[config.mk]
export PLATFORM = ihp-sg13g2
export DESIGN_NAME = seg_display_arbiter
export DESIGN_NICKNAME = d
export VERILOG_FILES = /design/src/rtl/seg_display_arbiter.sv
export SDC_FILE = /design/constraint.sdc
export NUM_CORES = 1
export LEC_CHECK = 0
export BUFFER_PORTS_ARGS = -buffer_cell sg13g2_buf_2
export CORE_ASPECT_RATIO = 0.9
export CORE_MARGIN = 17
export CORE_UTILIZATION = 50
export DETAILED_ROUTE_END_ITERATION = 8
export MAX_ROUTING_LAYER = Metal4
export PLACE_DENSITY = 0.75
export RECOVER_POWER = 25
export SLEW_MARGIN = 15
export SYNTH_ARGS = -nofsm -noshare
export SYNTH_HDL_FRONTEND = slang
export SYNTH_SLANG_ARGS = --single-unit
[constraint.sdc]
create_clock -name i_clk -period 4.5 [get_ports i_clk]
set_input_delay 0 -clock i_clk [delete_from_list [all_inputs] [get_ports i_clk]]
set_output_delay 0 -clock i_clk [all_outputs]
set_load 0.03 [all_outputs]
[src/rtl/seg_display_arbiter.sv]
// Round-robin arbiter sharing one 8-digit seven-segment display among N_REQ requesters.
// Optional forced rotation after MAX_OWN cycles of ownership: define SEG_ARB_TIMEOUT_EN.
module seg_display_arbiter #(
   parameter int          N_REQ      = 4,
   parameter int          MIN_HOLD   = 25000000,
   parameter int          MAX_OWN    = 200000000,
   parameter logic [31:0] IDLE_VALUE = 32'h0
) (
   input  logic               i_clk,
   input  logic               i_rst_n,
   input  logic [N_REQ-1:0]   i_req,
   input  logic [32*N_REQ-1:0] i_data,
   output logic [N_REQ-1:0]   o_gnt,
   output logic [2:0]         o_owner,
   output logic               o_busy,
   output logic [31:0]        o_disp_value
);

   localparam int CNT_MAX = (MIN_HOLD > MAX_OWN) ? MIN_HOLD : MAX_OWN;
   localparam int CW      = $clog2(CNT_MAX + 1);
   localparam logic [CW-1:0] HOLD_LOAD = CW'(MIN_HOLD - 1);
`ifdef SEG_ARB_TIMEOUT_EN
   localparam logic [CW-1:0] OWN_LIMIT = CW'(MAX_OWN);
`endif

   typedef enum logic [1:0] {S_IDLE, S_HOLD, S_OWN} state_t;

   state_t            r_state;
   logic [N_REQ-1:0]  r_gnt;
   logic [2:0]        r_owner;
   logic              r_busy;
   logic [31:0]       r_disp;
   logic [2:0]        r_ptr;
   logic [CW-1:0]     r_cnt;

   state_t            w_state_next;
   logic [N_REQ-1:0]  w_gnt_next;
   logic [2:0]        w_owner_next;
   logic              w_busy_next;
   logic [31:0]       w_disp_next;
   logic [2:0]        w_ptr_next;
   logic [CW-1:0]     w_cnt_next;

   // Pad request/data to 8 slots so a 3-bit owner index never selects out of range.
   logic [31:0] w_data [0:7];
   logic [7:0]  w_req;

   genvar gi;
   generate
      for (gi = 0; gi < 8; gi++) begin : g_pad
         if (gi < N_REQ) begin : g_live
            assign w_data[gi] = i_data[32*gi +: 32];
            assign w_req[gi]  = i_req[gi];
         end else begin : g_unused
            assign w_data[gi] = '0;
            assign w_req[gi]  = 1'b0;
         end
      end
   endgenerate

   // Returns {valid, index} of the first set bit scanning start, start+1, ... mod N_REQ.
   function automatic logic [3:0] rr_pick(input logic [7:0] cand, input logic [2:0] start);
      logic [3:0] res;
      int         idx;
      res = '0;
      for (int k = 0; k < N_REQ; k++) begin
         idx = int'(start) + k;
         if (idx >= N_REQ) idx = idx - N_REQ;
         if (!res[3] && cand[idx[2:0]]) res = {1'b1, idx[2:0]};
      end
      return res;
   endfunction

   logic [2:0] w_ptr_after;
   logic [7:0] w_rel_cand;
   logic [3:0] w_pick_idle;
   logic [3:0] w_pick_rel;
   logic       w_req_own;
   logic       w_others;

   assign w_ptr_after = (r_owner == 3'(N_REQ - 1)) ? 3'd0 : r_owner + 3'd1;
   assign w_rel_cand  = w_req & ~(8'd1 << r_owner);
   assign w_pick_idle = rr_pick(w_req, r_ptr);
   assign w_pick_rel  = rr_pick(w_rel_cand, w_ptr_after);
   assign w_req_own   = w_req[r_owner];
   assign w_others    = |w_rel_cand;

   logic       w_release;
   logic       w_grant;
   logic [2:0] w_grant_idx;

   always_comb begin
      w_state_next = r_state;
      w_gnt_next   = r_gnt;
      w_owner_next = r_owner;
      w_busy_next  = r_busy;
      w_disp_next  = r_disp;
      w_ptr_next   = r_ptr;
      w_cnt_next   = r_cnt;
      w_release    = 1'b0;
      w_grant      = 1'b0;
      w_grant_idx  = '0;

      case (r_state)
         S_IDLE: begin
            if (w_pick_idle[3]) begin
               w_grant     = 1'b1;
               w_grant_idx = w_pick_idle[2:0];
            end
         end
         S_HOLD: begin
            // A dropped request freezes the display but the grant survives until the hold expires.
            if (w_req_own) w_disp_next = w_data[r_owner];
            if (r_cnt == '0) begin
               if (w_req_own) begin
                  w_state_next = S_OWN;
                  w_cnt_next   = '0;
               end else begin
                  w_release = 1'b1;
               end
            end else begin
               w_cnt_next = r_cnt - CW'(1);
            end
         end
         S_OWN: begin
            if (!w_req_own) begin
               w_release = 1'b1;
            end else begin
               w_disp_next = w_data[r_owner];
`ifdef SEG_ARB_TIMEOUT_EN
               if (r_cnt == OWN_LIMIT) begin
                  if (w_others) w_release = 1'b1;
               end else begin
                  w_cnt_next = r_cnt + CW'(1);
               end
`endif
            end
         end
         default: w_state_next = S_IDLE;
      endcase

      if (w_release) begin
         w_ptr_next = w_ptr_after;
         if (w_pick_rel[3]) begin
            w_grant     = 1'b1;
            w_grant_idx = w_pick_rel[2:0];
         end else begin
            w_state_next = S_IDLE;
            w_gnt_next   = '0;
            w_busy_next  = 1'b0;
            w_disp_next  = IDLE_VALUE;
            w_cnt_next   = '0;
         end
      end

      if (w_grant) begin
         w_state_next = S_HOLD;
         w_gnt_next   = N_REQ'(1) << w_grant_idx;
         w_owner_next = w_grant_idx;
         w_busy_next  = 1'b1;
         w_cnt_next   = HOLD_LOAD;
         w_disp_next  = w_data[w_grant_idx];
      end
   end

   always_ff @(posedge i_clk or negedge i_rst_n) begin
      if (!i_rst_n) begin
         r_state <= S_IDLE;
         r_gnt   <= '0;
         r_owner <= '0;
         r_busy  <= 1'b0;
         r_disp  <= IDLE_VALUE;
         r_ptr   <= '0;
         r_cnt   <= '0;
      end else begin
         r_state <= w_state_next;
         r_gnt   <= w_gnt_next;
         r_owner <= w_owner_next;
         r_busy  <= w_busy_next;
         r_disp  <= w_disp_next;
         r_ptr   <= w_ptr_next;
         r_cnt   <= w_cnt_next;
      end
   end

   assign o_gnt        = r_gnt;
   assign o_owner      = r_owner;
   assign o_busy       = r_busy;
   assign o_disp_value = r_disp;

endmodule

==> insert_results.sql, run 1 <==
INSERT INTO impl_metrics (metric_group, metric, value, unit) VALUES
('clock_tree', 'clockRootBuffer', 'sg13g2_buf_8', ''),
('sta', 'worst_slew_margin_rel', '0.729', ''),
('clock_tree', 'cts_inserted_buffers', '17', ''),
('pwr', 'power_density', '151', 'nW/µm²'),
('routing', 'antenna_violating_nets_post_route', '0', ''),
('synth', 'synth.top_cells.by_area', 'sg13g2_dfrbpq_1 (30%), sg13g2_mux4_1 (11%), sg13g2_a22oi_1 (5.9%)', ''),
('routing', 'remaining_drc_errors', '0', ''),
('setup_path', 'timing.reg2reg.worst_path_depth', '11', ''),
('synth', 'synth_area_per_cell', '15.2', 'µm²'),
('sta', 'finalWorstSetupSlack', '1.47', 'ns'),
('grt', 'grt_start_max_net_pins', '17', ''),
('synth', 'syn_nets', '905', ''),
('sta', 'skew_final', '0.00564', 'ns'),
('routing', 'detailroute.wirelength.metal3', '12.9', 'mm'),
('floorplan', 'dieWidth', '195', 'µm'),
('synth', 'post_synth_instance_area', '11700', 'µm²'),
('routing', 'wl_metal2', '14.7', 'mm'),
('floorplan', 'dieArea', '34900', 'µm²'),
('synth', 'yosys_warnings', '1', ''),
('synth', 'netlist_top_cells_count', 'sg13g2_dfrbpq_1 (72), sg13g2_inv_1 (69), sg13g2_a22oi_1 (64)', ''),
('sta', 'max_fanout_violation_count', '1', ''),
('sta', 'finalWorstPathRequiredPeriod', '3.03', 'ns'),
('routing', 'routed-via-count', '6734', ''),
('setup_path', 'setup.worst_path.class', 'reg -> reg', ''),
('outcome', 'failing_checks', 'fanout limit', ''),
('grt', 'grt_first_pass_wirelength', '46.1', 'mm'),
('grt', 'grtUsageTotal', '0.157', ''),
('setup_path', 'startpoint_type_of_the_worst_setup_path', 'register', ''),
('placement', 'post-place-ws', '1.88', 'ns'),
('final_layout', 'finalCoreUtilization', '0.652', ''),
('clock_tree', 'cts_resized', '0', ''),
('synth', 'synth_cell_types', '38', ''),
('outcome', 'result_of_the_run', 'complete, but fails checks', ''),
('pwr', 'leakage', '0.594', 'µW'),
('final_layout', 'layout.area.seq', '3530', 'µm²'),
('setup_path', 'critical_path_peak_fanout', '8', ''),
('clock_tree', 'clock_path_buffers', '2', ''),
('final_layout', 'antenna-diode-count', '0', ''),
('clock_tree', 'cts_setup_buffers', '0', ''),
('clock_tree', 'clk_latency', '0.29', 'ns'),
('final_layout', 'final_layout_size_suffix_gt1_frac', '0.163', ''),
('synth', 'netlist.area_leader.share', '0.302', ''),
('job', 'maxCapViolations', '0', ''),
('placement', 'half_perimeter_wire_length_after_placement', '22.6', 'mm'),
('worst_hold_path', 'path_category_of_the_worst_min_delay_check', 'in -> reg', ''),
('sta', 'setup_violations', '0', ''),
('floorplan', 'y_dimension_of_the_die', '179', 'µm'),
('synth', 'ys_dominant_reg_cell', 'sg13g2_dfrbpq_1', ''),
('floorplan', 'num_tap_cells', '0', ''),
('final_layout', 'area.growth.synth_to_final', '25.6', '%'),
('routing', 'wl_metal4', '1.49', 'mm'),
('floorplan', 'initial_core_util', '0.520', ''),
('synth', 'yosys_register_bits', '72', ''),
('clock_tree', 'clock_tree.htree_level_count', '4', ''),
('synth', 'most_numerous_cell_in_the_yosys_netlist', 'sg13g2_dfrbpq_1', ''),
('synth', 'seq_area_frac_synth', '0.302', ''),
('pwr', 'irDropWorstVdd', '3.51', 'mV'),
('sta', 'worst-slew-pin-transition', '0.679', 'ns'),
('sta', 'fmaxAchievable', '330', 'MHz'),
('sta', 'period_utilisation_layout', '0.674', ''),
('sta', 'timing_max_transition_violations_final', '0', ''),
('final_layout', 'multiInputGateArea', '6710', 'µm²'),
('sta', 'totalNegativeSetupSlack', '0', 'ns'),
('setup_path', 'worst_path_largest_cell_delay', '0.56', 'ns'),
('clock_tree', 'sinks_on_clock_net', '72', ''),
('floorplan', 'core_area', '22500', 'µm²'),
('sta', 'final-hold-violation-count', '0', ''),
('routing', 'viasPerCell', '6.47', ''),
('final_layout', 'design.final.nets', '1169', ''),
('floorplan', 'floorplan.rows', '37', ''),
('grt', 'via_count_of_the_first_global_routing_pass', '7044', '');
[power breakdown]
part | internal, µW | total [µW] | switching [µW]
Combinational | 233 | 430 | 197
Clock | 536 | 765 | 229
Sequential | 972 | 1020 | 47.9
[layer usage]
| layer | track usage | vias up |
|---|---|---|
| Metal5 | - | - |
| Metal4 | 0.00643 | 0 |
| Metal3 | 0.179 | 235 |
| Metal2 | 0.279 | 3095 |
| Metal1 | - | 3404 |
[state kept, by name (all words and copies together), names as in the netlist]
register	flops
r_cnt	28
o_disp_value	32
r_ptr	3
o_gnt	4
r_state	2
o_busy	1
o_owner	2
[cell families after synthesis]
| logic type | share of synthesized area |
|---|---|
| AOI/OAI and AO/OA | 0.189 |
| muxes | 0.167 |
| DFF | 0.302 |
| buffers and inverters | 0.123 |
| xor gates and xnor gates | 0.00745 |
| other | 0.000621 |
| and+or+nand+nor | 0.211 |
[path summary, 6_finish.rpt]
path                                        start                    endpoint  slack (ns)
setup / recovery           o_owner[1]$_DFFE_PN0P_  o_disp_value[10]$_DFF_PN0_        1.47
hold / removal                           i_req[2]        o_gnt[3]$_DFFE_PN0P_        0.23
setup reg to reg           o_owner[1]$_DFFE_PN0P_  o_disp_value[10]$_DFF_PN0_        1.47
hold reg to reg               r_cnt[27]$_DFF_PN0_         r_cnt[27]$_DFF_PN0_        0.28
max in group asynchronous                 i_rst_n   o_disp_value[9]$_DFF_PN0_        3.32
min in group asynchronous                 i_rst_n         r_cnt[26]$_DFF_PN0_        0.38
[area by class of cell]
type                    count  area share
multi-input cells         542       0.458
flip-flops and latches     72       0.240
repair buffers            332       0.222
clock buffers              17      0.0511
inverters                  69      0.0256
clock inverters             8     0.00297
tie cells                   1    0.000495
[critical path: cells and delay by family (launching register included)]
kind / cells / cell delay, ns
and+or+nand+nor: 3 / 0.35
buffers and inverters: 5 / 1.44
DFF: 1 / 0.31
AOI/OAI and AO/OA: 3 / 0.80
[cell usage in the layout, fill, tap and decap left out, types with 38 or more instances in the layout]
| master | count |
|---|---|
| sg13g2_a21o_1 | 42 |
| sg13g2_a21oi_1 | 55 |
| sg13g2_a22oi_1 | 64 |
| sg13g2_buf_1 | 125 |
| sg13g2_buf_2 | 142 |
| sg13g2_dfrbpq_1 | 72 |
| sg13g2_dlygate4sd3_1 | 65 |
| sg13g2_inv_1 | 77 |
| sg13g2_mux2_1 | 38 |
| sg13g2_nand2_1 | 49 |
| sg13g2_nand3_1 | 38 |
| sg13g2_nor2_1 | 51 |
[stage by stage]
step           area, µm²  instances  total power (µW)
2_1_floorplan      11700        771              1250
3_3_place_gp       12900        951              1380
3_5_place_dp       12900        951              1390
4_1_cts            14700       1041              2230
5_1_grt            14700       1041              2300
6_report           14700       1041              2210
(Power assumes the default switching activity.)
==> run 2: changes to the inputs <==
--- a/config.mk
+++ b/config.mk
@@ -5,6 +5,7 @@
 export SDC_FILE = /design/constraint.sdc
 export NUM_CORES = 1
 export LEC_CHECK = 0
+export ABC_AREA = 1
 export BUFFER_PORTS_ARGS = -buffer_cell sg13g2_buf_2
 export CORE_ASPECT_RATIO = 0.9
 export CORE_MARGIN = 17
==> constraint.sdc (replaced) <==
create_clock -name i_clk -period 2.9 [get_ports i_clk]
set_input_delay 0 -clock i_clk [delete_from_list [all_inputs] [get_ports i_clk]]
set_output_delay 0 -clock i_clk [all_outputs]
set_load 0.03 [all_outputs]
==> insert_results.sql, run 2 <==
INSERT INTO impl_metrics (metric_group, metric, value, unit) VALUES
('setup_path', 'cp_top_family', 'simple AND/OR/NAND/NOR gates', ''),
('setup_path', 'startpoint_type_of_the_worst_setup_path', 'register', ''),
('setup_path', 'critical_path_required', '3.08', 'ns'),
('synth', 'synth_cell_types', '32', ''),
('sta', 'timing_max_transition_violations_final', '0', ''),
('synth', 'syn_nets', '1064', ''),
('grt', 'grt_overflow_total', '0', ''),
('routing', 'drt-wirelength-per-cell', '25.3', 'µm'),
('final_layout', 'finalCoreUtilization', '0.613', ''),
('placement', 'half_perimeter_wire_length_after_placement', '23.5', 'mm'),
('floorplan', 'floorplan.rows', '37', ''),
('floorplan', 'dieWidth', '193', 'µm'),
('synth', 'most_numerous_cell_in_the_yosys_netlist', 'sg13g2_inv_1', ''),
('worst_hold_path', 'hold_path_depth', '6', ''),
('synth', 'post_synth_inst_count', '930', ''),
('synth', 'seq_area_frac_synth', '0.311', ''),
('clock_tree', 'clockRootBuffer', 'sg13g2_buf_8', ''),
('routing', 'viasPerCell', '5.93', ''),
('synth', 'ys_dominant_reg_cell', 'sg13g2_dfrbpq_1', ''),
('routing', 'wl', '29.2', 'mm'),
('final_layout', 'fill_cells', '1286', ''),
('floorplan', 'dieArea', '34100', 'µm²'),
('sta', 'totalNegativeSetupSlack', '0', 'ns'),
('worst_hold_path', 'min_from', 'i_data[49]', ''),
('final_layout', 'mostFrequentLayoutCell', 'sg13g2_buf_2', ''),
('final_layout', 'antenna-diode-count', '0', ''),
('setup_path', 'buf_inv_stages_crit_path', '3', ''),
('worst_hold_path', 'path_category_of_the_worst_min_delay_check', 'in -> reg', ''),
('setup_path', 'crit_path_top_delay_cell', 'sg13g2_nand4_1', ''),
('pwr', 'p_total', '2850', 'µW'),
('setup_path', 'setup.reg_to_reg.worst_slack', '0.40', 'ns'),
('clock_tree', 'clock_tree.htree_level_count', '4', ''),
('clock_tree', 'clock_path_buffers', '2', ''),
('synth', 'yosys_warnings', '1', ''),
('sta', 'final-hold-violation-count', '0', ''),
('final_layout', 'finalInstanceArea', '13600', 'µm²'),
('routing', 'antenna_violating_nets_post_route', '0', ''),
('setup_path', 'crit-reg2reg-capture', 'o_disp_value[0]$_DFF_PN0_', ''),
('setup_path', 'worst_path_largest_cell_delay', '0.26', 'ns'),
('routing', 'routed-via-count', '6832', ''),
('sta', 'skew_final', '0.00400', 'ns'),
('grt', 'grtUsageTotal', '0.159', ''),
('floorplan', 'y_dimension_of_the_die', '177', 'µm'),
('synth', 'netlist.area_leader.share', '0.311', ''),
('floorplan', 'initial_core_util', '0.512', ''),
('setup_path', 'rr_startpoint', 'r_cnt[2]$_DFF_PN0_', ''),
('floorplan', 'ioPinCount', '174', ''),
('grt', 'via_count_of_the_first_global_routing_pass', '7099', ''),
('pwr', 'leakage', '0.609', 'µW'),
('routing', 'remaining_drc_errors', '0', ''),
('pwr', 'irDropWorstVdd', '6.43', 'mV'),
('sta', 'worst_slew_margin_rel', '0.846', ''),
('synth', 'synth_area_per_cell', '12.2', 'µm²'),
('sta', 'timing.hold.ws', '0.0435', 'ns'),
('setup_path', 'setup.worst_path.end_class', 'register', ''),
('clock_tree', 'cts_resized', '0', ''),
('clock_tree', 'cts_tree', 'built', ''),
('setup_path', 'critical_path_peak_fanout', '8', ''),
('final_layout', 'number_of_flip_flops_in_the_largest_register', '32', ''),
('final_layout', 'design.final.nets', '1281', ''),
('final_layout', 'area.growth.synth_to_final', '19.9', '%'),
('placement', 'globalplace.congestion', '0.754', ''),
('clock_tree', 'cts_inserted_buffers', '17', ''),
('pwr', 'power_density', '210', 'nW/µm²'),
('clock_tree', 'clk_latency', '0.29', 'ns'),
('sta', 'worst-slew-pin-transition', '0.385', 'ns'),
('sta', 'fmaxAchievable', '400', 'MHz'),
('grt', 'antenna_found_initial', '0', ''),
('sta', 'period_utilisation_layout', '0.863', ''),
('synth', 'yosys.area.top_type', 'sg13g2_dfrbpq_1', ''),
('final_layout', 'most-common-layout-cells', 'sg13g2_buf_2 (150), sg13g2_inv_1 (116), sg13g2_buf_1 (111)', ''),
('grt', 'grt_start_max_net_pins', '17', ''),
('setup_path', 'timing.reg2reg.worst_path_depth', '17', ''),
('floorplan', 'num_tap_cells', '0', ''),
('sta', 'setup_violations', '0', ''),
('setup_path', 'setup.worst_path.class', 'reg -> reg', ''),
('setup_path', 'cp.arrival', '2.68', 'ns'),
('worst_hold_path', 'hold_end', 'o_disp_value[17]$_DFF_PN0_', ''),
('synth', 'synth.top_cells.by_area', 'sg13g2_dfrbpq_1 (31%), sg13g2_nand2_2 (8.3%), sg13g2_a22oi_1 (7.5%)', ''),
('routing', 'firstDrtPassIters', '5', ''),
('outcome', 'failing_checks', 'fanout limit', ''),
('sta', 'finalWorstPathRequiredPeriod', '2.50', 'ns'),
('outcome', 'result_of_the_run', 'complete, but fails checks', ''),
('setup_path', 'critical_path_cell_by_cell', 'nor2_1 > nand2_2 > nor2b_2 > nand4_1 > nor3_2 > nand3_1 > nand2_2 > nand3_1 > nand2_2 > buf_1 > buf_1 > buf_1 > nor3_1 > nor2_1 > nand2_1 > nand2_1 > nand2_1', ''),
('grt', 'grt_first_pass_wirelength', '46.1', 'mm'),
('synth', 'post_synth_instance_area', '11300', 'µm²'),
('clock_tree', 'sinks_on_clock_net', '72', ''),
('final_layout', 'final_layout_size_suffix_gt1_frac', '0.276', ''),
('placement', 'place.port_buffers', '172', ''),
('sta', 'max_fanout_violation_count', '1', ''),
('synth', 'netlist_top_cells_count', 'sg13g2_inv_1 (108), sg13g2_nand2_2 (86), sg13g2_a22oi_1 (78)', ''),
('clock_tree', 'cts.reportedPaths.clkPinSlew', '0.03', 'ns'),
('placement', 'placed_area', '12800', 'µm²'),
('sta', 'rsz0062_at_grt', 'no', ''),
('synth', 'yosys_register_bits', '72', ''),
('routing', 'first_iter_violations', '362', ''),
('job', 'maxCapViolations', '0', ''),
('floorplan', 'core_area', '22200', 'µm²');
## run 2: cell types whose count changed after synthesis, moves of 33 or more
cell,delta
sg13g2_nand2_2,+86
sg13g2_mux2_1,-38
sg13g2_mux4_1,-33
sg13g2_nor2b_1,+39
sg13g2_or4_1,-33
sg13g2_a21o_1,-33
sg13g2_nor3_1,+49
sg13g2_inv_1,+39
## run 2: repair_timing
action / CTS / global route
hold buffers: 1 / 0
endpoints found under the hold margin: 4 / 0
setup buffers: 0 / 0
## run 2: kinds of logic (layout without fill, tap and decap cells)
family / count (synthesis) / count (layout) / share of synthesized area
compound gates: 211 / 211 / 0.184
buf+inv: 175 / 398 / 0.118
simple gates: 467 / 467 / 0.381
flops: 72 / 72 / 0.311
other cells: 1 / 1 / 0.000640
xor+xnor: 4 / 4 / 0.00512
## run 2: layout make-up
type | instances | area (µm²) | area share
clock inverter | 8 | 43.5 | 0.00320
multi-input combinational | 682 | 6460 | 0.476
sequential | 72 | 3530 | 0.260
tie | 1 | 7.26 | 0.000534
timing repair buffer | 262 | 2180 | 0.161
clock buffer | 17 | 749 | 0.0551
inverter | 111 | 613 | 0.0451
## run 2: power by group
group          switching [µW]  total, µW  internal [µW]
Combinational             163        309            147
Sequential               17.2       1350           1330
Clock                     359       1190            832
## run 2: per-stage QoR
| stage | instances | setup slack (ns) |
|---|---|---|
| 4_1_cts | 1153 | 0.446 |
| 3_5_place_dp | 1127 | 0.467 |
| 2_1_floorplan | 930 | 1.18 |
| 3_3_place_gp | 1127 | 0.604 |
| 5_1_grt | 1153 | 0.130 |
| 6_report | 1153 | 0.397 |
## run 2: worst max-delay path by stage
stage,cells past startpoint,startpoint,slack (ns),endpoint
finish,17,r_cnt[2]$_DFF_PN0_,0.40,o_disp_value[0]$_DFF_PN0_
floorplan,17,o_owner[1]$_DFFE_PN0P_,1.18,o_disp_value[10]$_DFF_PN0_
detailed placement,18,r_cnt[1]$_DFF_PN0_,0.47,o_disp_value[10]$_DFF_PN0_
global placement,18,r_cnt[2]$_DFF_PN0_,0.60,o_disp_value[11]$_DFF_PN0_
CTS,17,r_cnt[1]$_DFF_PN0_,0.45,o_disp_value[0]$_DFF_PN0_
global route,17,r_cnt[1]$_DFF_PN0_,0.13,o_disp_value[0]$_DFF_PN0_
## run 2: metal layers
layer / up-vias / track usage / wire length (µm)
Metal2: 3090 / 0.275 / 14500
Metal3: 209 / 0.190 / 13400
Metal4: 0 / 0.00388 / 1250
Metal5: - / - / 0
Metal1: 3533 / - / -
## run 2: worst min-delay path, cell delays in order
cell            delay, ns
sg13g2_buf_2         0.06
sg13g2_nor2b_1       0.07
sg13g2_nor2_2        0.05
sg13g2_nand2_2       0.05
sg13g2_nand2_2       0.03
sg13g2_nand2_2       0.03
==> run 3: changes to the inputs <==
--- a/config.mk
+++ b/config.mk
@@ -10,7 +10,9 @@
 export CORE_ASPECT_RATIO = 0.9
 export CORE_MARGIN = 17
 export CORE_UTILIZATION = 50
+export CTS_CLUSTER_DIAMETER = 120
 export DETAILED_ROUTE_END_ITERATION = 8
+export GPL_TIMING_DRIVEN = 0
 export MAX_ROUTING_LAYER = Metal4
 export PLACE_DENSITY = 0.75
 export RECOVER_POWER = 25
==> insert_results.sql, run 3 (synthesis results as in run 2) <==
INSERT INTO impl_metrics (metric_group, metric, value, unit) VALUES
('floorplan', 'core_area', '22200', 'µm²'),
('clock_tree', 'clock_tree.htree_level_count', '4', ''),
('final_layout', 'most-common-layout-cells', 'sg13g2_buf_2 (186), sg13g2_inv_1 (116), sg13g2_buf_1 (101)', ''),
('routing', 'remaining_drc_errors', '0', ''),
('final_layout', 'design.final.nets', '1327', ''),
('setup_path', 'setup.worst_path.class', 'reg -> reg', ''),
('routing', 'first_iter_violations', '515', ''),
('routing', 'firstDrtPassIters', '5', ''),
('setup_path', 'timing.reg2reg.worst_path_depth', '19', ''),
('setup_path', 'setup.worst_path.end_class', 'register', ''),
('setup_path', 'crit-reg2reg-capture', 'r_cnt[22]$_DFF_PN0_', ''),
('final_layout', 'antenna-diode-count', '0', ''),
('pwr', 'irDropWorstVdd', '5.06', 'mV'),
('setup_path', 'setup.reg_to_reg.worst_slack', '0.22', 'ns'),
('worst_hold_path', 'min_from', 'i_data[38]', ''),
('worst_hold_path', 'path_category_of_the_worst_min_delay_check', 'in -> reg', ''),
('pwr', 'leakage', '0.594', 'µW'),
('grt', 'antenna_found_initial', '0', ''),
('grt', 'grt_overflow_total', '0', ''),
('routing', 'drt-wirelength-per-cell', '27.2', 'µm'),
('final_layout', 'fill_cells', '1198', ''),
('clock_tree', 'cts_inserted_buffers', '17', ''),
('sta', 'final-hold-violation-count', '0', ''),
('pwr', 'power_density', '201', 'nW/µm²'),
('setup_path', 'cp.arrival', '2.85', 'ns'),
('sta', 'timing_max_transition_violations_final', '0', ''),
('grt', 'via_count_of_the_first_global_routing_pass', '7304', ''),
('final_layout', 'number_of_flip_flops_in_the_largest_register', '32', ''),
('floorplan', 'dieWidth', '193', 'µm'),
('setup_path', 'critical_path_peak_fanout', '8', ''),
('clock_tree', 'sinks_on_clock_net', '72', ''),
('floorplan', 'initial_core_util', '0.512', ''),
('sta', 'fmaxAchievable', '374', 'MHz'),
('sta', 'skew_final', '0.00480', 'ns'),
('routing', 'wl_metal2', '15.6', 'mm'),
('routing', 'viasPerCell', '6.02', ''),
('setup_path', 'critical_path_cell_by_cell', 'nor2_2 > nand2_2 > nor2b_2 > nand4_1 > buf_4 > nor3_2 > nand3_1 > buf_4 > nand2_2 > nand2_2 > buf_4 > buf_1 > o21ai_1 > buf_2 > buf_8 > buf_2 > buf_8 > buf_1 > a21o_1', ''),
('routing', 'routed-via-count', '7216', ''),
('worst_hold_path', 'hold_end', 'o_disp_value[6]$_DFF_PN0_', ''),
('sta', 'timing.hold.ws', '0.0401', 'ns'),
('floorplan', 'ioPinCount', '174', ''),
('sta', 'rsz0062_at_grt', 'no', ''),
('clock_tree', 'clock_path_buffers', '2', ''),
('routing', 'detailroute.wirelength.metal3', '14.9', 'mm'),
('placement', 'post-place-ws', '0.0870', 'ns'),
('clock_tree', 'clk_latency', '0.29', 'ns'),
('grt', 'grtUsageTotal', '0.176', ''),
('setup_path', 'worst_path_largest_cell_delay', '0.20', 'ns'),
('sta', 'period_utilisation_layout', '0.923', ''),
('outcome', 'result_of_the_run', 'complete, but fails checks', ''),
('sta', 'worst_slew_margin_rel', '0.878', ''),
('final_layout', 'area.growth.synth_to_final', '25.4', '%'),
('sta', 'finalWorstSetupSlack', '0.225', 'ns'),
('clock_tree', 'cts_tree', 'built', ''),
('final_layout', 'final_layout_size_suffix_gt1_frac', '0.313', ''),
('outcome', 'failing_checks', 'fanout limit', ''),
('placement', 'half_perimeter_wire_length_after_placement', '26.0', 'mm'),
('setup_path', 'crit_path_top_delay_cell', 'sg13g2_buf_1', ''),
('sta', 'totalNegativeSetupSlack', '0', 'ns'),
('sta', 'setup_violations', '0', ''),
('final_layout', 'mostFrequentLayoutCell', 'sg13g2_buf_2', ''),
('sta', 'worst-slew-pin-transition', '0.307', 'ns'),
('floorplan', 'y_dimension_of_the_die', '177', 'µm'),
('routing', 'antenna_violating_nets_post_route', '0', ''),
('placement', 'place.port_buffers', '172', ''),
('grt', 'grt_first_pass_wirelength', '49.8', 'mm'),
('clock_tree', 'clockRootBuffer', 'sg13g2_buf_8', ''),
('floorplan', 'dieArea', '34100', 'µm²'),
('grt', 'grt_start_max_net_pins', '17', ''),
('setup_path', 'critical_path_required', '3.07', 'ns'),
('job', 'maxCapViolations', '0', ''),
('placement', 'globalplace.congestion', '0.728', ''),
('floorplan', 'num_tap_cells', '0', ''),
('clock_tree', 'hold_buffers', '0', ''),
('clock_tree', 'cts.reportedPaths.clkPinSlew', '0.03', 'ns'),
('setup_path', 'startpoint_type_of_the_worst_setup_path', 'register', ''),
('floorplan', 'floorplan.rows', '37', ''),
('sta', 'finalWorstPathRequiredPeriod', '2.68', 'ns'),
('routing', 'wl', '32.6', 'mm'),
('setup_path', 'rr_startpoint', 'r_cnt[1]$_DFF_PN0_', ''),
('routing', 'wl_metal4', '2.15', 'mm'),
('worst_hold_path', 'hold_path_depth', '6', ''),
('sta', 'max_fanout_violation_count', '1', '');
run 3: changes by cell type in the layout (fill, tap and decap cells not counted), sizes merged:
| cell | delta |
|---|---|
| dlygate4sd3 | -1 |
| buf | +47 |
run 3: area by class of cell:
| cell class | instances | area, µm² | share of cell area |
|---|---|---|---|
| Sequential cell | 72 | 3530 | 0.248 |
| Timing Repair Buffer | 244 | 2090 | 0.147 |
| Clock buffer | 17 | 749 | 0.0527 |
| Inverter | 111 | 613 | 0.0431 |
| Buffer | 64 | 724 | 0.0509 |
| Tie cell | 1 | 7.26 | 0.000510 |
| Clock inverter | 8 | 43.5 | 0.00306 |
| Multi-Input combinational cell | 682 | 6460 | 0.455 |
run 3: per-layer routing:
layer | vias up | GRT usage | share of wire
Metal3 | 325 | 0.214 | 0.46
Metal4 | 0 | 0.00543 | 0.066
Metal5 | - | - | 0
Metal2 | 3274 | 0.299 | 0.48
Metal1 | 3617 | - | -
run 3: worst max path at each step:
stage | cells past startpoint | startpoint | end | slack, ns
after floorplan | 17 | o_owner[1]$_DFFE_PN0P_ | o_disp_value[10]$_DFF_PN0_ | 1.18
after global placement | 15 | r_cnt[1]$_DFF_PN0_ | o_gnt[0]$_DFFE_PN0P_ | 0.82
after detailed placement | 18 | r_cnt[1]$_DFF_PN0_ | r_cnt[22]$_DFF_PN0_ | 0.09
after CTS | 18 | r_cnt[0]$_DFF_PN0_ | r_cnt[22]$_DFF_PN0_ | 0.05
after global routing | 19 | r_cnt[2]$_DFF_PN0_ | r_cnt[22]$_DFF_PN0_ | 0.04
final | 19 | r_cnt[1]$_DFF_PN0_ | r_cnt[22]$_DFF_PN0_ | 0.22
run 3: report_power, final:
part	total (µW)	internal (µW)	switching, µW
Sequential	1340	1330	14.4
Clock	1200	833	371
Combinational	316	153	163
run 3: worst max-delay path, delay by kind of cell (launching register included):
| kind | cells | cell delay [ns] |
|---|---|---|
| buffers and inverters | 9 | 1.24 |
| AND/OR/NAND/NOR | 8 | 0.82 |
| AO/OA/AOI/OAI | 2 | 0.31 |
| flip-flops | 1 | 0.19 |
run 3: stage by stage:
step,cell area (µm²),instances,power [µW],utilization
detailed placement,13400,1172,1670,0.605
global placement,12900,1102,1660,0.582
CTS,14200,1197,2870,0.641
finish,14200,1199,2860,0.642
floorplan,11300,930,1520,-
global route,14200,1199,2940,0.642
run 3: what timing repair did:
item / CTS / global route
setup buffers: 0 / 2
gates resized for setup: 0 / 1
setup endpoints to repair: 0 / 8
